<file path="config.mk">
export PLATFORM = ihp-sg13g2
export DESIGN_NAME = sccb_target_flat
export DESIGN_NICKNAME = d
export VERILOG_FILES = /design/src/rtl/sccb_target_pkg.sv /design/src/rtl/sccb_target_if.sv /design/src/rtl/bus_sync_edge.sv /design/src/rtl/sccb_target.sv /design/src/flat_wrapper.sv
export SDC_FILE = /design/constraint.sdc
export NUM_CORES = 1
export LEC_CHECK = 0
export ABC_AREA = 1
export BUFFER_PORTS_ARGS = -buffer_cell sg13g2_buf_2
export CORE_MARGIN = 25
export CORE_UTILIZATION = 53
export DETAILED_ROUTE_END_ITERATION = 16
export GPL_TIMING_DRIVEN = 0
export PLACE_DENSITY = 0.84
export SKIP_CTS_REPAIR_TIMING = 1
export SLEW_MARGIN = 15
export SYNTH_ARGS = -nofsm -noshare
export SYNTH_HDL_FRONTEND = slang
export SYNTH_SLANG_ARGS = --single-unit
export TNS_END_PERCENT = 5
</file>
<file path="constraint.sdc">
create_clock -name i_clk -period 1.1 [get_ports i_clk]
set_clock_uncertainty 0.05 [all_clocks]
set_input_delay 0.165 -clock i_clk [delete_from_list [all_inputs] [get_ports i_clk]]
set_output_delay 0.165 -clock i_clk [all_outputs]
set_load 0.02 [all_outputs]
</file>
<file path="src/rtl/sccb_target_pkg.sv">
// Shared types and constants for the SCCB target.
// Imported by the interface users and the top-level FSM.
package sccb_target_pkg;

  localparam logic [6:0] DEV_ADDR_DEF = 7'h21;
  localparam logic       ACK          = 1'b0;
  localparam logic       NACK         = 1'b1;

  typedef enum logic [3:0] {
    ST_IDLE,
    ST_ADDR,
    ST_ADDR_ACK,
    ST_SUB,
    ST_SUB_ACK,
    ST_WDATA,
    ST_WDATA_ACK,
    ST_RDATA,
    ST_RDATA_ACK,
    ST_IGNORE
  } state_e;

endpackage

</file>
<file path="src/rtl/sccb_target_if.sv">
// Bus-side and register-side signals of the SCCB target.
// slave = target view, master = bus host / register map view.
interface sccb_target_if;

  logic       i_scl;
  logic       i_sda;
  logic       o_sda_oe;
  logic [7:0] o_reg_addr;
  logic [7:0] o_reg_wdata;
  logic       o_reg_we;
  logic [7:0] i_reg_rdata;
  logic       o_busy;
  logic       o_addr_match;

  modport slave (
    input  i_scl, i_sda, i_reg_rdata,
    output o_sda_oe, o_reg_addr, o_reg_wdata,
    output o_reg_we, o_busy, o_addr_match
  );

  modport master (
    output i_scl, i_sda, i_reg_rdata,
    input  o_sda_oe, o_reg_addr, o_reg_wdata,
    input  o_reg_we, o_busy, o_addr_match
  );

endinterface

</file>
<file path="src/rtl/bus_sync_edge.sv">
// SCL/SDA synchroniser with edge and START/STOP detection.
// Flops reset to 1 so an idle bus produces no spurious events.
module bus_sync_edge #(
  parameter int STAGES = 2
) (
  input  logic i_clk,
  input  logic i_rst,
  input  logic scl,
  input  logic sda,
  output logic sda_s,
  output logic scl_rise,
  output logic scl_fall,
  output logic start,
  output logic stop
);

  logic [STAGES-1:0] scl_ff;
  logic [STAGES-1:0] sda_ff;
  logic              scl_q;
  logic              sda_q;
  logic              scl_s;

  always_ff @(posedge i_clk) begin
    if (i_rst) begin
      scl_ff <= '1;
      sda_ff <= '1;
      scl_q  <= 1'b1;
      sda_q  <= 1'b1;
    end else begin
      scl_ff <= {scl_ff[STAGES-2:0], scl};
      sda_ff <= {sda_ff[STAGES-2:0], sda};
      scl_q  <= scl_s;
      sda_q  <= sda_s;
    end
  end

  assign scl_s    = scl_ff[STAGES-1];
  assign sda_s    = sda_ff[STAGES-1];
  assign scl_rise = scl_s & ~scl_q;
  assign scl_fall = ~scl_s & scl_q;
  assign start    = ~sda_s & sda_q & scl_s;
  assign stop     = sda_s & ~sda_q & scl_s;

endmodule

</file>
<file path="src/rtl/sccb_target.sv">
// SCCB/I2C target: 7-bit device address, 8-bit sub-address,
// write and read transfers with open-drain SDA pull-low.
module sccb_target
  import sccb_target_pkg::*;
#(
  parameter logic [6:0] DEV_ADDR    = DEV_ADDR_DEF,
  parameter int         SYNC_STAGES = 2,
  parameter bit         AUTO_INC    = 1'b1
) (
  input logic          i_clk,
  input logic          i_rst,
  sccb_target_if.slave bus
);

  state_e     state;
  logic [7:0] sh;
  logic [7:0] sh_nxt;
  logic [7:0] reg_addr;
  logic [7:0] addr_inc;
  logic [7:0] reg_wdata;
  logic [3:0] cnt;
  logic       rw;
  logic       sda_oe;
  logic       reg_we;
  logic       busy;
  logic       addr_match;
  logic       sda_s;
  logic       scl_rise;
  logic       scl_fall;
  logic       start;
  logic       stop;

  bus_sync_edge #(
    .STAGES (SYNC_STAGES)
  ) u_sync (
    .i_clk    (i_clk),
    .i_rst    (i_rst),
    .scl      (bus.i_scl),
    .sda      (bus.i_sda),
    .sda_s    (sda_s),
    .scl_rise (scl_rise),
    .scl_fall (scl_fall),
    .start    (start),
    .stop     (stop)
  );

  assign sh_nxt   = {sh[6:0], sda_s};
  assign addr_inc = reg_addr + {7'd0, AUTO_INC};

  always_ff @(posedge i_clk) begin
    if (i_rst) begin
      state      <= ST_IDLE;
      sh         <= 8'h00;
      cnt        <= 4'd0;
      rw         <= 1'b0;
      sda_oe     <= 1'b0;
      reg_addr   <= 8'h00;
      reg_wdata  <= 8'h00;
      reg_we     <= 1'b0;
      busy       <= 1'b0;
      addr_match <= 1'b0;
    end else begin
      reg_we     <= 1'b0;
      addr_match <= 1'b0;
      if (stop) begin
        state  <= ST_IDLE;
        sda_oe <= 1'b0;
        busy   <= 1'b0;
        cnt    <= 4'd0;
      end else if (start) begin
        state <= ST_ADDR;
        cnt   <= 4'd0;
      end else begin
        unique case (state)
          ST_ADDR: begin
            if (scl_rise) begin
              sh  <= sh_nxt;
              cnt <= cnt + 4'd1;
              if (cnt == 4'd7) begin
                if (sh_nxt[7:1] == DEV_ADDR) begin
                  addr_match <= 1'b1;
                  busy       <= 1'b1;
                  rw         <= sh_nxt[0];
                end else begin
                  state <= ST_IGNORE;
                end
              end
            end else if (scl_fall && cnt == 4'd8) begin
              sda_oe <= 1'b1;
              state  <= ST_ADDR_ACK;
            end
          end
          ST_ADDR_ACK: begin
            if (scl_fall) begin
              cnt <= 4'd0;
              if (rw) begin
                sh     <= bus.i_reg_rdata;
                sda_oe <= ~bus.i_reg_rdata[7];
                state  <= ST_RDATA;
              end else begin
                sda_oe <= 1'b0;
                state  <= ST_SUB;
              end
            end
          end
          ST_SUB: begin
            if (scl_rise) begin
              sh  <= sh_nxt;
              cnt <= cnt + 4'd1;
              if (cnt == 4'd7) reg_addr <= sh_nxt;
            end else if (scl_fall && cnt == 4'd8) begin
              sda_oe <= 1'b1;
              state  <= ST_SUB_ACK;
            end
          end
          ST_SUB_ACK: begin
            if (scl_fall) begin
              sda_oe <= 1'b0;
              cnt    <= 4'd0;
              state  <= ST_WDATA;
            end
          end
          ST_WDATA: begin
            if (scl_rise) begin
              sh  <= sh_nxt;
              cnt <= cnt + 4'd1;
              if (cnt == 4'd7) begin
                reg_wdata <= sh_nxt;
                reg_we    <= 1'b1;
              end
            end else if (scl_fall && cnt == 4'd8) begin
              sda_oe <= 1'b1;
              state  <= ST_WDATA_ACK;
            end
          end
          ST_WDATA_ACK: begin
            if (scl_fall) begin
              sda_oe   <= 1'b0;
              cnt      <= 4'd0;
              reg_addr <= addr_inc;
              state    <= ST_WDATA;
            end
          end
          ST_RDATA: begin
            if (scl_fall) begin
              if (cnt == 4'd7) begin
                sda_oe <= 1'b0;
                state  <= ST_RDATA_ACK;
              end else begin
                sh     <= {sh[6:0], 1'b0};
                sda_oe <= ~sh[6];
                cnt    <= cnt + 4'd1;
              end
            end
          end
          ST_RDATA_ACK: begin
            // Only a host ACK reaches the falling edge here.
            if (scl_rise) begin
              if (sda_s == NACK) state <= ST_IGNORE;
              else reg_addr <= addr_inc;
            end else if (scl_fall) begin
              sh     <= bus.i_reg_rdata;
              sda_oe <= ~bus.i_reg_rdata[7];
              cnt    <= 4'd0;
              state  <= ST_RDATA;
            end
          end
          ST_IDLE, ST_IGNORE: begin
          end
          default: state <= ST_IDLE;
        endcase
      end
    end
  end

  assign bus.o_sda_oe     = sda_oe;
  assign bus.o_reg_addr   = reg_addr;
  assign bus.o_reg_wdata  = reg_wdata;
  assign bus.o_reg_we     = reg_we;
  assign bus.o_busy       = busy;
  assign bus.o_addr_match = addr_match;

endmodule

</file>
<file path="src/flat_wrapper.sv">
// flat-port wrapper written by rule: the top's interface ports become plain ports
module sccb_target_flat import sccb_target_pkg::*;
#(
  parameter logic [6:0] DEV_ADDR    = DEV_ADDR_DEF,
  parameter int         SYNC_STAGES = 2,
  parameter bit         AUTO_INC    = 1'b1
)
  (i_clk, i_rst, bus_i_scl, bus_i_sda, bus_i_reg_rdata, bus_o_sda_oe, bus_o_reg_addr, bus_o_reg_wdata, bus_o_reg_we, bus_o_busy, bus_o_addr_match);
  sccb_target_if bus_i ();
  input logic i_clk;
  input logic i_rst;
  input wire logic [$bits(bus_i.i_scl)-1:0] bus_i_scl;
  input wire logic [$bits(bus_i.i_sda)-1:0] bus_i_sda;
  input wire logic [$bits(bus_i.i_reg_rdata)-1:0] bus_i_reg_rdata;
  output wire logic [$bits(bus_i.o_sda_oe)-1:0] bus_o_sda_oe;
  output wire logic [$bits(bus_i.o_reg_addr)-1:0] bus_o_reg_addr;
  output wire logic [$bits(bus_i.o_reg_wdata)-1:0] bus_o_reg_wdata;
  output wire logic [$bits(bus_i.o_reg_we)-1:0] bus_o_reg_we;
  output wire logic [$bits(bus_i.o_busy)-1:0] bus_o_busy;
  output wire logic [$bits(bus_i.o_addr_match)-1:0] bus_o_addr_match;
  assign bus_i.i_scl = bus_i_scl;
  assign bus_i.i_sda = bus_i_sda;
  assign bus_i.i_reg_rdata = bus_i_reg_rdata;
  assign bus_o_sda_oe = bus_i.o_sda_oe;
  assign bus_o_reg_addr = bus_i.o_reg_addr;
  assign bus_o_reg_wdata = bus_i.o_reg_wdata;
  assign bus_o_reg_we = bus_i.o_reg_we;
  assign bus_o_busy = bus_i.o_busy;
  assign bus_o_addr_match = bus_i.o_addr_match;
  sccb_target #(.DEV_ADDR(DEV_ADDR), .SYNC_STAGES(SYNC_STAGES), .AUTO_INC(AUTO_INC)) u_core (.i_clk(i_clk), .i_rst(i_rst), .bus(bus_i));
endmodule
</file>
## Yosys cells after proc, flatten, opt, wreduce, memory -nomap -nowiden

Cells that the tools add are included.

- $add $sub $neg: 2
- Equality and inequality tests: 51
- Mux-type cells: 50
- Bitwise logic cells: 19
- Reduce and logical (&&, ||, !) cells: 23

Operators with widths:

| kind | count |
|---|---|
| 2-to-1 mux 4 bit | 20 |
| 2-to-1 mux 7 bit | 7 |
| 2-to-1 mux 8 bit | 5 |
| case mux 4 bit (8 select lines) | 1 |
| != test 2 x 1 -> 1 bit, second input constant | 15 |
| case mux 7 bit (4 select lines) | 1 |
| AND reduction 14 bit | 2 |
| != test 3 x 1 -> 1 bit, second input constant | 8 |
| case mux 8 bit (3 select lines) | 1 |
| equality test 4 x 3 -> 1 bit, second input constant | 5 |
| case mux 4 bit (4 select lines) | 1 |
| != test 3 bit, second input constant | 5 |
| AND reduction 5 bit | 3 |
| inverter 1 bit | 13 |
| equality test 4 bit, second input constant | 3 |
| 2-to-1 mux 1 bit | 12 |
| != test 2 bit, second input constant | 6 |
| != test 4 bit, second input constant | 3 |
| AND reduction 10 bit | 1 |
| AND reduction 9 bit | 1 |
| OR reduction 3 bit | 3 |
| adder 8 x 1 -> 8 bit, second input constant | 1 |
| equality test 4 x 2 -> 1 bit, second input constant | 2 |
| != test 4 x 1 -> 1 bit, second input constant | 2 |
| 16 further kinds | 24 |

- Flip-flop bits (word level): 42
- Input bits: 12
- Output and inout port bits: 20
- Logic and storage cells: 160

## Depth between registers and ports, before layout

Gate-level depths: netlist of the first run.

- Word-level depth: 7
- Depth in mapped cells: 11

## Modules after synthesis

A second synthesis of the first run with hierarchy kept.

- Cells, all modules: 346
- Area total of the unflattened synthesis: 4664.8 um^2

Modules (own cells, without submodules):

| module | instances | cells an instance | area each (um^2) | sequential area each (um^2) |
|---|---|---|---|---|
| sccb_target | 1 | 323 | 4218.4 | 1763.6 |
| bus_sync_edge | 1 | 23 | 446.3 | 293.9 |

## Least setup slack after synthesis of the first run

No wires, ideal clock.

- Path kind: reg2reg
- From: register u_core.state[3]
- To: register u_core.sh[5]
- Library setup time: 0.123 ns
- Data arrival time: 1.020 ns
- Path slack: -0.093 ns
- Stages on the path, launching flop included: 9
- Buffers on the path: 0
- Period minus slack after synthesis: 1.193 ns
- Path through: dfrbpq_1 -> nor2_2 -> nand2_2 -> nand3_1 -> a22oi_1 -> nand2_2 -> nand2_1 -> nand2_1 -> a21oi_1

- Cells in the longest elaborated chain, start to end: 4
- Elaborated cells on any way between the ends: 17

RTL lines:

| element | RTL line | source |
|---|---|---|
| start, declared | sccb_target.sv:15 | `state_e state;` |
| start signal, assigned | sccb_target.sv:52 | `state <= ST_IDLE;` |
| start signal, assigned | sccb_target.sv:66 | `state <= ST_IDLE;` |
| start signal, assigned | sccb_target.sv:71 | `state <= ST_ADDR;` |
| equality test 4 x 1 -> 1 bit (tied with other cells) | sccb_target.sv:74 | `unique case (state)` |
| OR reduction 3 bit (no source line) | n/a |  |
| != test 2 x 1 -> 1 bit (no source line) or nonzero test 4 bit (tied branches) | n/a |  |
| AND reduction 10 bit (no source line) | n/a |  |
| end signal, assigned | sccb_target.sv:77 | `sh <= sh_nxt;` |
| end signal, assigned | sccb_target.sv:97 | `sh <= bus.i_reg_rdata;` |
| end signal, assigned | sccb_target.sv:108 | `sh <= sh_nxt;` |
| end, declared | sccb_target.sv:16 | `logic [7:0] sh;` |

Several ways; a longest one is shown, not always the timed one.
A chain may end at the register's enable or synchronous reset.

## Final worst setup path of the first run

- From: register u_core.state[2]
- To: register u_core.cnt[3]

- Cells in the longest elaborated chain, start to end: 4
- Elaborated cells on any way between the ends: 17

RTL lines:

| element | RTL line | source |
|---|---|---|
| equality test 4 x 1 -> 1 bit (tied with other cells) | sccb_target.sv:74 |  |
| OR reduction 3 bit (no source line) | n/a |  |
| nonzero test 4 bit (no source line) or != test 2 x 1 -> 1 bit (tied branches) | n/a |  |
| AND reduction 5 bit (no source line) | n/a |  |
| end signal, assigned | sccb_target.sv:78 | `cnt <= cnt + 4'd1;` |
| end signal, assigned | sccb_target.sv:109 | `cnt <= cnt + 4'd1;` |
| end signal, assigned | sccb_target.sv:126 | `cnt <= cnt + 4'd1;` |
| end, declared | sccb_target.sv:21 | `logic [3:0] cnt;` |

Several ways; a longest one is shown, not always the timed one.

==> results of run 1 <==
-- registers in the layout, indices dropped and copies added, names as in the netlist --
signal	count
u_core.bus.o_reg_we	1
u_core.state	4
u_core.bus.o_sda_oe	1
u_core.rw	1
u_core.bus.o_busy	1
u_core.bus.o_addr_match	1
u_core.bus.o_reg_wdata	8
u_core.bus.o_reg_addr	8
u_core.u_sync.scl_q	1
u_core.sh	7
u_core.u_sync.scl_ff	2
u_core.cnt	4
u_core.u_sync.sda_ff	2
u_core.u_sync.sda_q	1
-- area by class of cell --
type | instances | area share [%]
flip-flops and latches | 42 | 36.3
clock inverters | 6 | 0.573
multi-input cells | 249 | 39.5
repair buffers | 67 | 10.6
plain buffers | 7 | 0.988
clock buffers | 9 | 2.29
tie cells | 42 | 5.35
inverters | 40 | 4.33
-- layer usage --
layer | global-route usage (%) | share of wire (%) | wire length, um | vias to the layer above
Metal1 | - | - | - | 1328
Metal3 | 9.34 | 42 | 3920 | 134
Metal5 | 0 | 0.31 | 29 | -
Metal4 | 0 | 7.7 | 723 | 8
Metal2 | 15.5 | 50 | 4720 | 1155
-- final timing paths --
check,start,to,slack (ps),cells after the start
max reg2reg,u_core.state[2],u_core.cnt[3],-200,9
min,i_rst,u_core.bus.o_reg_we,30,2
max,u_core.state[2],u_core.cnt[3],-200,9
min reg2reg,u_core.u_sync.scl_ff[0],u_core.u_sync.scl_ff[1],220,1
-- cells by family after synthesis --
kind of cell / Yosys count
XOR/XNOR: 2
AO/OA/AOI/OAI: 61
buffers and inverters: 47
other: 1
AND/OR/NAND/NOR: 186
flip-flops: 42
-- power by group --
group	switching [mW]	total, mW	internal, mW
clock network	0.358	0.675	0.317
logic	0.446	0.690	0.244
registers	0.0675	2.24	2.18
-- through the flow --
stage               instances  util [%]
global route              462      71.8
finish                    462      71.8
detailed placement        417      64.2
global placement          410      63.6
floorplan                 380         -
CTS                       432      66.3
-- cells in the final DEF, fill, tap and decap left out, types with 8 or more instances in the layout --
| cell type | n |
|---|---|
| sg13g2_nand2b_1 | 9 |
| sg13g2_tiehi | 42 |
| sg13g2_nand2_2 | 16 |
| sg13g2_a21oi_1 | 33 |
| sg13g2_buf_2 | 39 |
| sg13g2_nand3_1 | 18 |
| sg13g2_nor2_2 | 18 |
| sg13g2_buf_1 | 30 |
| sg13g2_inv_1 | 36 |
| sg13g2_nor3_2 | 8 |
| sg13g2_buf_4 | 12 |
| sg13g2_nor3_1 | 8 |
| sg13g2_dfrbpq_1 | 35 |
| sg13g2_nand2_1 | 54 |
| sg13g2_o21ai_1 | 23 |
| sg13g2_nor2_1 | 43 |
-- synth_stat cells --
cell / count
sg13g2_nand2_2: 9
sg13g2_nor4_1: 1
sg13g2_a21o_1: 1
sg13g2_nand2_1: 61
sg13g2_nor3_1: 15
sg13g2_buf_1: 7
sg13g2_inv_4: 2
sg13g2_a21oi_1: 34
sg13g2_dfrbpq_1: 42
sg13g2_a22oi_1: 2
sg13g2_nand4_1: 4
sg13g2_xor2_1: 1
sg13g2_nor2b_1: 6
sg13g2_tiehi: 1
sg13g2_xnor2_1: 1
sg13g2_nand3_1: 18
sg13g2_inv_2: 2
sg13g2_a221oi_1: 1
sg13g2_inv_1: 36
sg13g2_o21ai_1: 23
sg13g2_nor3_2: 1
sg13g2_nand2b_1: 9
sg13g2_and2_1: 1
sg13g2_nor2_2: 4
sg13g2_nor2_1: 57
==> flow_summary.html, run 1 <==
<table>
<tr><th>Metric</th><th>Value</th></tr>
<tr><th colspan="2">Worst setup path</th></tr>
<tr><td>CP peak stage delay</td><td>210 ps</td></tr>
<tr><td>CP Class</td><td>flip-flop to flip-flop</td></tr>
<tr><td>Required time reported for the critical path endpoint</td><td>1140 ps</td></tr>
<tr><td>Worst endpoint data arrival time</td><td>1350 ps</td></tr>
<tr><td>Max Fanout on Critical Path</td><td>7</td></tr>
<tr><td>Type of element launching the critical path</td><td>flip-flop</td></tr>
<tr><td>CP Capture Type</td><td>flip-flop</td></tr>
<tr><td>Number of buffer and inverter stages on the critical path</td><td>3</td></tr>
<tr><td>Dominant delay contributor by cell family on the critical path</td><td>simple AND/OR/NAND/NOR gates</td></tr>
<tr><td>Slowest stage cell, crit path</td><td>sg13g2_dfrbpq_2</td></tr>
<tr><td>List of cells traversed by the critical path</td><td>inv_2, nor2_2, inv_1, nor2_1, a22oi_1, buf_2, nand2_2, nand2_1, a21oi_1</td></tr>
<tr><th colspan="2">Clocking</th></tr>
<tr><td>Maximum buffer depth of the clock tree</td><td>2</td></tr>
<tr><td>Clock buffer count from CTS</td><td>9</td></tr>
<tr><td>Clock tree from TritonCTS</td><td>built</td></tr>
<tr><td>Clock Root Buffer</td><td>sg13g2_buf_4</td></tr>
<tr><td>Total clock sinks</td><td>42</td></tr>
<tr><td>Number of H-tree levels</td><td>3</td></tr>
<tr><td>Latest clock arrival within the worst-skew pair</td><td>240 ps</td></tr>
<tr><td>Clock-pin slew on the worst setup and hold paths</td><td>40 ps</td></tr>
<tr><th colspan="2">Detailed routing</th></tr>
<tr><td>Average detailed-routed wire length per instance</td><td>20.3 um</td></tr>
<tr><td>Vias after detailed routing</td><td>2625</td></tr>
<tr><td>Number of nets with antenna violations after detailed routing</td><td>0</td></tr>
<tr><td>First-pass detailed-route iteration total</td><td>5</td></tr>
<tr><td>Total wirelength of the detailed-routed design</td><td>9390 um</td></tr>
<tr><td>Count of unresolved DRC violations after routing</td><td>0</td></tr>
<tr><td>Mean number of vias per cell</td><td>5.68</td></tr>
<tr><td>Violation count after the first detailed-routing iteration</td><td>327</td></tr>
<tr><th colspan="2">Logic synthesis</th></tr>
<tr><td>Mean instance size in the synthesized netlist</td><td>13.1 um^2</td></tr>
<tr><td>Basic-gate share of the synthesized area counting and, or, nand and nor cells</td><td>34.0%</td></tr>
<tr><td>Number of cells produced by synthesis</td><td>339</td></tr>
<tr><td>Parity-gate share of the synthesized area counting xor and xnor cells</td><td>0.651%</td></tr>
<tr><td>Main combinational cell family by area after synthesis</td><td>simple AND/OR/NAND/NOR gates</td></tr>
<tr><td>Compound-cell area share of the yosys netlist</td><td>12.7%</td></tr>
<tr><td>Mux share of post-synthesis cell area</td><td>0%</td></tr>
<tr><td>YS warnings</td><td>1</td></tr>
<tr><td>Register area share after synthesis</td><td>46.2%</td></tr>
<tr><td>Flop and latch count out of synthesis</td><td>42</td></tr>
<tr><td>Distinct cell type count of the synthesized netlist</td><td>25</td></tr>
<tr><td>Cell types occupying the most area after synthesis</td><td>sg13g2_dfrbpq_1 (46%), sg13g2_nand2_1 (9.9%), sg13g2_nor2_1 (9.3%)</td></tr>
<tr><td>Post-synth top area share</td><td>46.2%</td></tr>
<tr><td>Yosys top cell by area</td><td>sg13g2_dfrbpq_1</td></tr>
<tr><td>Summed instance area of the synthesized netlist</td><td>0.00446 mm^2</td></tr>
<tr><th colspan="2">Floorplan</th></tr>
<tr><td>FP Rows</td><td>23</td></tr>
<tr><td>Area of the placeable core</td><td>0.00793 mm^2</td></tr>
<tr><td>Tap cell count</td><td>0</td></tr>
<tr><td>Floorplan die height</td><td>142 um</td></tr>
<tr><td>Initial core utilization</td><td>56.2%</td></tr>
<tr><td>Full die area</td><td>0.0201 mm^2</td></tr>
<tr><td>Die outline width</td><td>142 um</td></tr>
<tr><td>I/O Pins</td><td>32</td></tr>
<tr><th colspan="2">Status</th></tr>
<tr><td>Result of the run</td><td>complete, but fails checks</td></tr>
<tr><td>Failing checks</td><td>negative setup slack</td></tr>
<tr><th colspan="2">Timing</th></tr>
<tr><td>Setup tns final</td><td>-4130 ps</td></tr>
<tr><td>Final setup violation count</td><td>35</td></tr>
<tr><td>Portion of the clock cycle consumed by the worst path in the final layout</td><td>119%</td></tr>
<tr><td>Setup repair after global routing missed its margin</td><td>true</td></tr>
<tr><td>Time the final worst path needs with I/O delays and setup</td><td>1300 ps</td></tr>
<tr><td>Worst-Margin Slew</td><td>230 ps</td></tr>
<tr><td>Number of hold-slack violations in the final timing report</td><td>0</td></tr>
<tr><td>Max-slew violations</td><td>0</td></tr>
<tr><td>Minimum hold slack</td><td>25.3 ps</td></tr>
<tr><td>Smallest setup slack after layout</td><td>-204 ps</td></tr>
<tr><td>Slew HR</td><td>90.8%</td></tr>
<tr><td>Max-fanout violation count</td><td>0</td></tr>
<tr><td>Maximum clock rate</td><td>0.767 GHz</td></tr>
<tr><th colspan="2">Power and ir drop</th></tr>
<tr><td>Pleak</td><td>168 nW</td></tr>
<tr><td>Tot Pwr</td><td>3.61 mW</td></tr>
<tr><td>Pwr dens</td><td>634 mW/mm^2</td></tr>
<tr><td>Worst ir drop on vdd</td><td>7.69 mV</td></tr>
<tr><th colspan="2">Cells and area</th></tr>
<tr><td>Total area of multi-input combinational cells</td><td>0.00225 mm^2</td></tr>
<tr><td>Layout cell share with drive strength beyond 1</td><td>24.9%</td></tr>
<tr><td>Number of fill cells</td><td>388</td></tr>
<tr><td>Final antenna diode count</td><td>0</td></tr>
<tr><td>Final standard cell area without fillers</td><td>0.00570 mm^2</td></tr>
<tr><td>Area taken by flip-flops and latches</td><td>0.00207 mm^2</td></tr>
<tr><td>Area delta synth-&gt;final</td><td>27.8%</td></tr>
<tr><td>Final layout net count</td><td>470</td></tr>
<tr><th colspan="2">Place</th></tr>
<tr><td>Input/output buffers</td><td>30</td></tr>
<tr><td>Detailed Place HPWL</td><td>6650 um</td></tr>
<tr><td>Final weighted congestion of routability-driven global placement</td><td>0.500</td></tr>
<tr><td>Total cell area at the placement stage</td><td>0.00509 mm^2</td></tr>
<tr><td>Minimum setup slack after placement</td><td>-317 ps</td></tr>
<tr><th colspan="2">GRT</th></tr>
<tr><td>Wire length of the first global-routing pass</td><td>13500 um</td></tr>
<tr><td>Number of antenna violations at the first check in global routing</td><td>0</td></tr>
<tr><td>GR Overflow Total</td><td>0</td></tr>
<tr><td>Vias in the first global route</td><td>2269</td></tr>
<tr><td>GRT Util Overall</td><td>6.04%</td></tr>
<tr><td>Maximum number of pins on one net before global-route repair</td><td>9</td></tr>
<tr><th colspan="2">Flow run</th></tr>
<tr><td>Maxcap violations</td><td>0</td></tr>
<tr><th colspan="2">Hold path</th></tr>
<tr><td>Hold/Removal Path Class</td><td>input port to flip-flop</td></tr>
</table>
Note: power is estimated with default switching activity, not from simulation.
==> inputs of run 2 (changes only) <==
ABC_AREA = 0   (was 1)
CORE_ASPECT_RATIO = 0.7   (was not set)
==> run 2 against run 1 <==
The flow still finishes with violations (negative setup slack). Combinational power fell by 56%. Largest cell class unchanged. Clock power rose by 3.1%. Non-clock buffer count rose by 17. Clock-buffer cell count did not move. Synthesized cell count fell by 11%. Critical endpoint is now u_core.bus.o_reg_wdata[1]. Utilization fell by 0.37 points. Global-route usage rose by 0.78 points. Power fell by 14%. Sequential share of layout area fell by 1.9 points.
==> flow_summary.html, run 2 <==
<table>
<tr><th>Metric</th><th>Value</th></tr>
<tr><th colspan="2">Status</th></tr>
<tr><td>Result of the run</td><td>complete, but fails checks</td></tr>
<tr><td>Failing checks</td><td>negative setup slack</td></tr>
<tr><th colspan="2">Detailed routing</th></tr>
<tr><td>Violation count after the first detailed-routing iteration</td><td>233 (-29%)</td></tr>
<tr><td>First-pass detailed-route iteration total</td><td>5 (unchanged)</td></tr>
<tr><td>Vias after detailed routing</td><td>2638 (+0.50%)</td></tr>
<tr><td>Mean number of vias per cell</td><td>6.15 (+8.2%)</td></tr>
<tr><td>Average detailed-routed wire length per instance</td><td>25.6 um (+26%)</td></tr>
<tr><td>Routed length on Metal3</td><td>5020 um (+28%)</td></tr>
<tr><td>Total wirelength of the detailed-routed design</td><td>11000 um (+17%)</td></tr>
<tr><td>WL Metal4</td><td>744 um (+2.9%)</td></tr>
<tr><td>Number of nets with antenna violations after detailed routing</td><td>0 (unchanged)</td></tr>
<tr><td>Count of unresolved DRC violations after routing</td><td>0 (unchanged)</td></tr>
<tr><td>Wl on Metal2</td><td>5120 um (+8.5%)</td></tr>
<tr><th colspan="2">Clocking</th></tr>
<tr><td>Clock-pin slew on the worst setup and hold paths</td><td>60 ps (+20 ps)</td></tr>
<tr><td>Number of H-tree levels</td><td>3 (unchanged)</td></tr>
<tr><td>Total clock sinks</td><td>42 (unchanged)</td></tr>
<tr><td>Maximum buffer depth of the clock tree</td><td>2 (unchanged)</td></tr>
<tr><td>Clock Root Buffer</td><td>sg13g2_buf_4</td></tr>
<tr><td>Clock tree from TritonCTS</td><td>built</td></tr>
<tr><td>Clock buffer count from CTS</td><td>9 (unchanged)</td></tr>
<tr><td>Latest clock arrival within the worst-skew pair</td><td>240 ps (about the same)</td></tr>
<tr><th colspan="2">Worst setup path</th></tr>
<tr><td>List of cells traversed by the critical path</td><td>and3_2, and2_2, nand3_1, or4_1, buf_8, buf_16, mux2_1, nor2b_1</td></tr>
<tr><td>Max Fanout on Critical Path</td><td>8 (+1)</td></tr>
<tr><td>CP Capture Type</td><td>flip-flop</td></tr>
<tr><td>Slowest stage cell, crit path</td><td>sg13g2_or4_1</td></tr>
<tr><td>Worst endpoint data arrival time</td><td>1540 ps (+190 ps)</td></tr>
<tr><td>Type of element launching the critical path</td><td>flip-flop</td></tr>
<tr><td>CP Class</td><td>flip-flop to flip-flop</td></tr>
<tr><td>CP peak stage delay</td><td>240 ps (+30 ps)</td></tr>
<tr><td>Required time reported for the critical path endpoint</td><td>1150 ps (about the same)</td></tr>
<tr><th colspan="2">Power and ir drop</th></tr>
<tr><td>Pwr dens</td><td>516 mW/mm^2 (-19%)</td></tr>
<tr><td>Tot Pwr</td><td>3.10 mW (-14%)</td></tr>
<tr><td>Pleak</td><td>190 nW (+13%)</td></tr>
<tr><td>Worst ir drop on vdd</td><td>3.76 mV (-51%)</td></tr>
<tr><th colspan="2">Logic synthesis</th></tr>
<tr><td>Post-synth top area share</td><td>44.3% (-1.9 points)</td></tr>
<tr><td>Flop and latch count out of synthesis</td><td>42 (unchanged)</td></tr>
<tr><td>Yosys top cell by area</td><td>sg13g2_dfrbpq_1</td></tr>
<tr><td>Cell types occupying the most area after synthesis</td><td>sg13g2_dfrbpq_1 (44%), sg13g2_mux2_1 (8.2%), sg13g2_a21oi_1 (7.0%)</td></tr>
<tr><td>Number of cells produced by synthesis</td><td>301 (-11%)</td></tr>
<tr><td>Most used standard cell by instance count after synthesis</td><td>sg13g2_dfrbpq_1</td></tr>
<tr><td>Commonest cells in the synthesized netlist</td><td>sg13g2_dfrbpq_1 (42), sg13g2_a21oi_1 (36), sg13g2_nor2_1 (27), sg13g2_nand2_1 (23), sg13g2_mux2_1 (21)</td></tr>
<tr><td>Summed instance area of the synthesized netlist</td><td>0.00465 mm^2 (+4.3%)</td></tr>
<tr><td>Mean instance size in the synthesized netlist</td><td>15.4 um^2 (+17%)</td></tr>
<tr><td>Distinct cell type count of the synthesized netlist</td><td>32 (+28%)</td></tr>
<tr><td>Most used flip-flop cell after synthesis</td><td>sg13g2_dfrbpq_1</td></tr>
<tr><td>Register area share after synthesis</td><td>44.3% (-1.9 points)</td></tr>
<tr><td>YS warnings</td><td>1 (unchanged)</td></tr>
<tr><th colspan="2">Place</th></tr>
<tr><td>Inst Count DP</td><td>386 (-7.4%)</td></tr>
<tr><td>Final weighted congestion of routability-driven global placement</td><td>0.522 (+4.4%)</td></tr>
<tr><td>Minimum setup slack after placement</td><td>-691 ps (-374 ps)</td></tr>
<tr><td>Input/output buffers</td><td>30 (unchanged)</td></tr>
<tr><td>Detailed Place HPWL</td><td>7700 um (+16%)</td></tr>
<tr><td>Total cell area at the placement stage</td><td>0.00533 mm^2 (+4.7%)</td></tr>
<tr><th colspan="2">Cells and area</th></tr>
<tr><td>Commonest cells after routing, fill and taps aside</td><td>sg13g2_tiehi (42), sg13g2_buf_1 (39), sg13g2_buf_2 (39)</td></tr>
<tr><td>Layout cell share with drive strength beyond 1</td><td>22.1% (-2.7 points)</td></tr>
<tr><td>Final antenna diode count</td><td>0 (unchanged)</td></tr>
<tr><td>Non-Filler Instances</td><td>429 (-7.1%)</td></tr>
<tr><td>Final standard cell area without fillers</td><td>0.00602 mm^2 (+5.6%)</td></tr>
<tr><td>Final layout net count</td><td>437 (-7.0%)</td></tr>
<tr><td>Area delta synth-&gt;final</td><td>29.4%</td></tr>
<tr><td>Core Util, Final</td><td>71.5% (-0.37 points)</td></tr>
<tr><td>Commonest non-fill, non-tap cell in the layout</td><td>sg13g2_tiehi</td></tr>
<tr><td>Number of fill cells</td><td>377 (-2.8%)</td></tr>
<tr><th colspan="2">Timing</th></tr>
<tr><td>Setup repair after global routing missed its margin</td><td>true</td></tr>
<tr><td>Number of hold-slack violations in the final timing report</td><td>0 (unchanged)</td></tr>
<tr><td>Worst-Margin Slew</td><td>253 ps (+23.2 ps)</td></tr>
<tr><td>Minimum hold slack</td><td>49.2 ps (+23.9 ps)</td></tr>
<tr><td>Time the final worst path needs with I/O delays and setup</td><td>1480 ps (+180 ps)</td></tr>
<tr><td>Smallest setup slack after layout</td><td>-383 ps (-180 ps)</td></tr>
<tr><td>Portion of the clock cycle consumed by the worst path in the final layout</td><td>135% (+16 points)</td></tr>
<tr><td>Max-fanout violation count</td><td>0 (unchanged)</td></tr>
<tr><td>Final setup violation count</td><td>36 (+2.9%)</td></tr>
<tr><td>Slew HR</td><td>89.9% (-0.92 points)</td></tr>
<tr><td>Setup tns final</td><td>-10490 ps (-6360 ps)</td></tr>
<tr><td>Maximum clock rate</td><td>0.674 GHz (-12%)</td></tr>
<tr><td>Max-slew violations</td><td>0 (unchanged)</td></tr>
<tr><th colspan="2">GRT</th></tr>
<tr><td>GR Overflow Total</td><td>0 (unchanged)</td></tr>
<tr><td>Number of antenna violations at the first check in global routing</td><td>0 (unchanged)</td></tr>
<tr><td>Vias in the first global route</td><td>2479 (+9.3%)</td></tr>
<tr><td>GRT Util Overall</td><td>6.81% (+0.78 points)</td></tr>
<tr><td>Wire length of the first global-routing pass</td><td>15800 um (+17%)</td></tr>
<tr><td>Maximum number of pins on one net before global-route repair</td><td>9 (unchanged)</td></tr>
<tr><th colspan="2">Flow run</th></tr>
<tr><td>Maxcap violations</td><td>0 (unchanged)</td></tr>
<tr><th colspan="2">Floorplan</th></tr>
<tr><td>Floorplan die height</td><td>128 um (-9.4%)</td></tr>
<tr><td>I/O Pins</td><td>32 (unchanged)</td></tr>
<tr><td>FP Rows</td><td>20 (-13%)</td></tr>
<tr><td>Initial core utilization</td><td>55.2% (-0.99 points)</td></tr>
<tr><td>Area of the placeable core</td><td>0.00842 mm^2 (+6.2%)</td></tr>
<tr><td>Tap cell count</td><td>0 (unchanged)</td></tr>
<tr><td>Die outline width</td><td>162 um (+14%)</td></tr>
<tr><td>Full die area</td><td>0.0208 mm^2 (+3.5%)</td></tr>
<tr><th colspan="2">Hold path</th></tr>
<tr><td>Hold/Removal Path Class</td><td>input port to flip-flop</td></tr>
</table>
## run 2: power by group
group	internal, mW	total, mW	switching (mW)
combinational	0.135	0.306	0.171
clock	0.317	0.696	0.378
sequential	2.08	2.10	0.0242
total	2.53	3.10	0.574
## run 2: final timing paths
check | start | to | slack, ps | cells past startpoint
max reg2reg | u_core.cnt[2] | u_core.bus.o_reg_wdata[1] | -380 | 8
min | bus_i_sda | u_core.u_sync.sda_ff[0] | 50 | 2
min reg2reg | u_core.u_sync.scl_ff[0] | u_core.u_sync.scl_ff[1] | 250 | 1
max | u_core.cnt[2] | u_core.bus.o_reg_wdata[1] | -380 | 8
## run 2: cells by family (layout without fill, tap and decap cells)
logic type / after synthesis / count (layout) / synth area share [%]
buf+inv: 28 / 115 / 5.04
other cells: 1 / 42 / 0.156
compound gates: 70 / 70 / 15.2
simple gates: 138 / 138 / 26.8
mux: 21 / 21 / 8.20
flops: 42 / 42 / 44.3
xor+xnor: 1 / 1 / 0.312
## run 2: metal layers
metal	share of wire, %	global-route usage [%]	up-vias
Metal5	0.80	0.119	-
Metal4	6.8	0	11
Metal3	46	11.4	125
Metal2	47	16.3	1205
Metal1	-	-	1297
## run 2: layout make-up
class                      instances  area [um^2]  share of cell area, %
clock inverter                     6         32.7                  0.543
buffer                            16          205                   3.41
inverter                           9         50.8                  0.844
clock buffer                       9          131                   2.17
sequential                        42         2070                   34.4
timing repair buffer              75          773                   12.8
multi-input combinational        230         2450                   40.7
tie                               42          305                   5.07
## run 2: critical path: cells and delay by family, from the launching register on
family                 cells  cell delay (ps)
multiplexers               1              140
AND/OR/NAND/NOR            5              750
buffers and inverters      2              180
flip-flops                 1              220
==> inputs of run 3 (changes only) <==
BUFFER_PORTS_ARGS = not set   (was -buffer_cell sg13g2_buf_2)
CORE_ASPECT_RATIO = 1.75   (was 0.7)
CORE_UTILIZATION = 40   (was 53)
DONT_BUFFER_PORTS = 1   (was not set)
PLACE_DENSITY = 0.64   (was 0.84)
==> run 3 against run 2 <==
The flow still finishes with violations (negative setup slack). Sequential share of layout area up 1.9 points. Design area down 5.4%. Non-clock buffer count down 37. Global-route usage down 1.5 points. Largest cell class unchanged. Largest power group unchanged. Highest routed layer is now Metal4.
==> flow_summary.html, run 3 (synthesis gave the netlist of run 2 again) <==
<table>
<tr><th>Metric</th><th>Value</th></tr>
<tr><th colspan="2">Timing</th></tr>
<tr><td>Portion of the clock cycle consumed by the worst path in the final layout</td><td>132% (-2.5 points)</td></tr>
<tr><td>Slew HR</td><td>89.5% (-0.37 points)</td></tr>
<tr><td>Maximum clock rate</td><td>0.687 GHz (+1.9%)</td></tr>
<tr><td>Number of hold-slack violations in the final timing report</td><td>0 (unchanged)</td></tr>
<tr><td>Smallest setup slack after layout</td><td>-356 ps (+27.4 ps)</td></tr>
<tr><td>Worst-Margin Slew</td><td>262 ps (+9.31 ps)</td></tr>
<tr><td>Setup repair after global routing missed its margin</td><td>true</td></tr>
<tr><td>Max-slew violations</td><td>0 (unchanged)</td></tr>
<tr><td>Final setup violation count</td><td>36 (unchanged)</td></tr>
<tr><td>Time the final worst path needs with I/O delays and setup</td><td>1460 ps (-27.4 ps)</td></tr>
<tr><td>Max-fanout violation count</td><td>0 (unchanged)</td></tr>
<tr><th colspan="2">Clocking</th></tr>
<tr><td>Clock Root Buffer</td><td>sg13g2_buf_8</td></tr>
<tr><td>Latest clock arrival within the worst-skew pair</td><td>170 ps (-70 ps)</td></tr>
<tr><td>Maximum buffer depth of the clock tree</td><td>2 (unchanged)</td></tr>
<tr><td>Clock tree from TritonCTS</td><td>built</td></tr>
<tr><td>Clock buffer count from CTS</td><td>9 (unchanged)</td></tr>
<tr><td>Total clock sinks</td><td>42 (unchanged)</td></tr>
<tr><td>Number of H-tree levels</td><td>3 (unchanged)</td></tr>
<tr><td>Clock-pin slew on the worst setup and hold paths</td><td>30 ps (-30 ps)</td></tr>
<tr><th colspan="2">Worst setup path</th></tr>
<tr><td>CP Class</td><td>flip-flop to flip-flop</td></tr>
<tr><td>CP dominant cell by count</td><td>sg13g2_buf_8</td></tr>
<tr><td>Worst endpoint data arrival time</td><td>1450 ps (-90 ps)</td></tr>
<tr><td>Max Fanout on Critical Path</td><td>8 (unchanged)</td></tr>
<tr><td>CP peak stage delay</td><td>180 ps (-60 ps)</td></tr>
<tr><td>R2R cell count</td><td>10 (+2)</td></tr>
<tr><td>Required time reported for the critical path endpoint</td><td>1090 ps (-60 ps)</td></tr>
<tr><td>Reg2reg end</td><td>u_core.bus.o_reg_addr[0]</td></tr>
<tr><td>Dominant delay contributor by cell family on the critical path</td><td>simple AND/OR/NAND/NOR gates</td></tr>
<tr><td>Reg2reg setup slack</td><td>-360 ps (+30 ps)</td></tr>
<tr><td>List of cells traversed by the critical path</td><td>buf_8, or2_1, buf_8, or4_1, a221oi_1, buf_2, and2_1, buf_8, nand3_1, a21oi_2</td></tr>
<tr><td>Type of element launching the critical path</td><td>flip-flop</td></tr>
<tr><td>Slowest stage cell, crit path</td><td>sg13g2_dfrbpq_1</td></tr>
<tr><td>CP Capture Type</td><td>flip-flop</td></tr>
<tr><td>Number of buffer and inverter stages on the critical path</td><td>4 (+2)</td></tr>
<tr><td>Worst flop-to-flop path startpoint</td><td>u_core.state[1]</td></tr>
<tr><th colspan="2">Hold path</th></tr>
<tr><td>Hold wc startpoint</td><td>bus_i_scl</td></tr>
<tr><td>Worst-case hold path end point</td><td>u_core.u_sync.scl_ff[0]</td></tr>
<tr><td>Hold/Removal Path Class</td><td>input port to flip-flop</td></tr>
<tr><td>Hold Path Stages</td><td>1 (-1)</td></tr>
<tr><th colspan="2">GRT</th></tr>
<tr><td>Wire length of the first global-routing pass</td><td>14700 um (-6.8%)</td></tr>
<tr><td>Vias in the first global route</td><td>2141 (-14%)</td></tr>
<tr><td>GRT Util Overall</td><td>5.33% (-1.5 points)</td></tr>
<tr><td>Number of antenna violations at the first check in global routing</td><td>0 (unchanged)</td></tr>
<tr><td>Maximum number of pins on one net before global-route repair</td><td>9 (unchanged)</td></tr>
<tr><td>GR Overflow Total</td><td>0 (unchanged)</td></tr>
<tr><th colspan="2">Power and ir drop</th></tr>
<tr><td>Worst ir drop on vdd</td><td>4.76 mV (+26%)</td></tr>
<tr><td>Pleak</td><td>375 nW (+97%)</td></tr>
<tr><td>Pwr dens</td><td>601 mW/mm^2 (+17%)</td></tr>
<tr><th colspan="2">Floorplan</th></tr>
<tr><td>FP Rows</td><td>37 (+85%)</td></tr>
<tr><td>Tap cell count</td><td>0 (unchanged)</td></tr>
<tr><td>Floorplan die height</td><td>193 um (+50%)</td></tr>
<tr><td>Initial core utilization</td><td>41.2% (-14 points)</td></tr>
<tr><td>Die outline width</td><td>131 um (-19%)</td></tr>
<tr><td>Full die area</td><td>0.0253 mm^2 (+22%)</td></tr>
<tr><td>I/O Pins</td><td>32 (unchanged)</td></tr>
<tr><td>Area of the placeable core</td><td>0.0113 mm^2 (+34%)</td></tr>
<tr><th colspan="2">Cells and area</th></tr>
<tr><td>Non-Filler Instances</td><td>392 (-8.6%)</td></tr>
<tr><td>Core Util, Final</td><td>50.5% (-21 points)</td></tr>
<tr><td>Area taken by flip-flops and latches</td><td>0.00207 mm^2 (-0.26%)</td></tr>
<tr><td>Number of fill cells</td><td>671 (+78%)</td></tr>
<tr><td>Final antenna diode count</td><td>0 (unchanged)</td></tr>
<tr><td>Commonest cells after routing, fill and taps aside</td><td>sg13g2_tiehi (42), sg13g2_dfrbpq_1 (37), sg13g2_a21oi_1 (34)</td></tr>
<tr><td>Final standard cell area without fillers</td><td>0.00569 mm^2 (-5.4%)</td></tr>
<tr><td>Layout cell share with drive strength beyond 1</td><td>13.8% (-8.4 points)</td></tr>
<tr><td>Total area of multi-input combinational cells</td><td>0.00241 mm^2 (-1.6%)</td></tr>
<tr><td>Final layout net count</td><td>400 (-8.5%)</td></tr>
<tr><td>Area delta synth-&gt;final</td><td>22.4%</td></tr>
<tr><td>Commonest non-fill, non-tap cell in the layout</td><td>sg13g2_tiehi</td></tr>
<tr><th colspan="2">Detailed routing</th></tr>
<tr><td>Mean number of vias per cell</td><td>6.16 (+0.23%)</td></tr>
<tr><td>Number of nets with antenna violations after detailed routing</td><td>0 (unchanged)</td></tr>
<tr><td>Violation count after the first detailed-routing iteration</td><td>154 (-34%)</td></tr>
<tr><td>Count of unresolved DRC violations after routing</td><td>0 (unchanged)</td></tr>
<tr><td>Total wirelength of the detailed-routed design</td><td>10100 um (-7.8%)</td></tr>
<tr><td>Vias after detailed routing</td><td>2416 (-8.4%)</td></tr>
<tr><td>Average detailed-routed wire length per instance</td><td>25.8 um (+0.90%)</td></tr>
<tr><td>First-pass detailed-route iteration total</td><td>4 (-1)</td></tr>
<tr><th colspan="2">Place</th></tr>
<tr><td>Final weighted congestion of routability-driven global placement</td><td>0.485 (-7.0%)</td></tr>
<tr><td>Detailed Place HPWL</td><td>7820 um (+1.5%)</td></tr>
<tr><td>Total cell area at the placement stage</td><td>0.00506 mm^2 (-5.1%)</td></tr>
<tr><td>Inst Count DP</td><td>356 (-7.8%)</td></tr>
<tr><td>Input/output buffers</td><td>0 (-100%)</td></tr>
<tr><th colspan="2">Flow run</th></tr>
<tr><td>Maxcap violations</td><td>0 (unchanged)</td></tr>
<tr><th colspan="2">Status</th></tr>
<tr><td>Result of the run</td><td>complete, but fails checks</td></tr>
<tr><td>Failing checks</td><td>negative setup slack</td></tr>
</table>
## run 3: changes by cell type in the layout (fill, tap and decap cells not counted), sizes merged
cell	delta
buf	-37
## run 3: layer usage
metal | wire length (um) | up-vias | track usage (%)
Metal1 | - | 1222 | -
Metal2 | 5830 | 1076 | 15.9
Metal3 | 3380 | 118 | 6.39
Metal4 | 901 | 0 | 0.350
Metal5 | 0 | - | 0
## run 3: through the flow
step | setup TNS, ps | setup WS [ps] | hold WS [ps] | power (mW)
6_report | -9840 | -356 | 47.1 | 3.42
5_1_grt | -12570 | -442 | 21.6 | 3.54
4_1_cts | -18850 | -692 | 35.3 | 3.41
3_5_place_dp | -18410 | -682 | 223 | 2.37
3_3_place_gp | -12410 | -464 | 219 | 2.35
2_1_floorplan | -5000 | -235 | 216 | 2.30
## run 3: area by class of cell
| cell class | count | area share (%) |
|---|---|---|
| buffer | 17 | 3.70 |
| clock buffer | 9 | 3.73 |
| inverter | 9 | 0.893 |
| sequential | 42 | 36.3 |
| clock inverter | 6 | 0.574 |
| timing repair buffer | 37 | 7.08 |
| tie | 42 | 5.36 |
| multi-input combinational | 230 | 42.3 |
## run 3: worst max-delay path by stage
| stage | endpoint | from | slack [ps] | cells past startpoint |
|---|---|---|---|---|
| CTS | u_core.sh[5] | u_core.state[2] | -690 | 10 |
| finish | u_core.bus.o_reg_addr[0] | u_core.state[1] | -360 | 10 |
| global placement | u_core.state[3] | u_core.u_sync.scl_ff[1] | -460 | 7 |
| floorplan | u_core.bus.o_reg_addr[0] | u_core.state[1] | -230 | 9 |
| detailed placement | u_core.sh[5] | u_core.state[2] | -680 | 10 |
| global route | u_core.bus.o_reg_wdata[7] | u_core.cnt[2] | -440 | 7 |
## run 3: report_power, final
part	internal [mW]	switching, mW
clock	0.617	0.416
sequential	2.09	0.0256
combinational	0.121	0.155
total	2.82	0.597
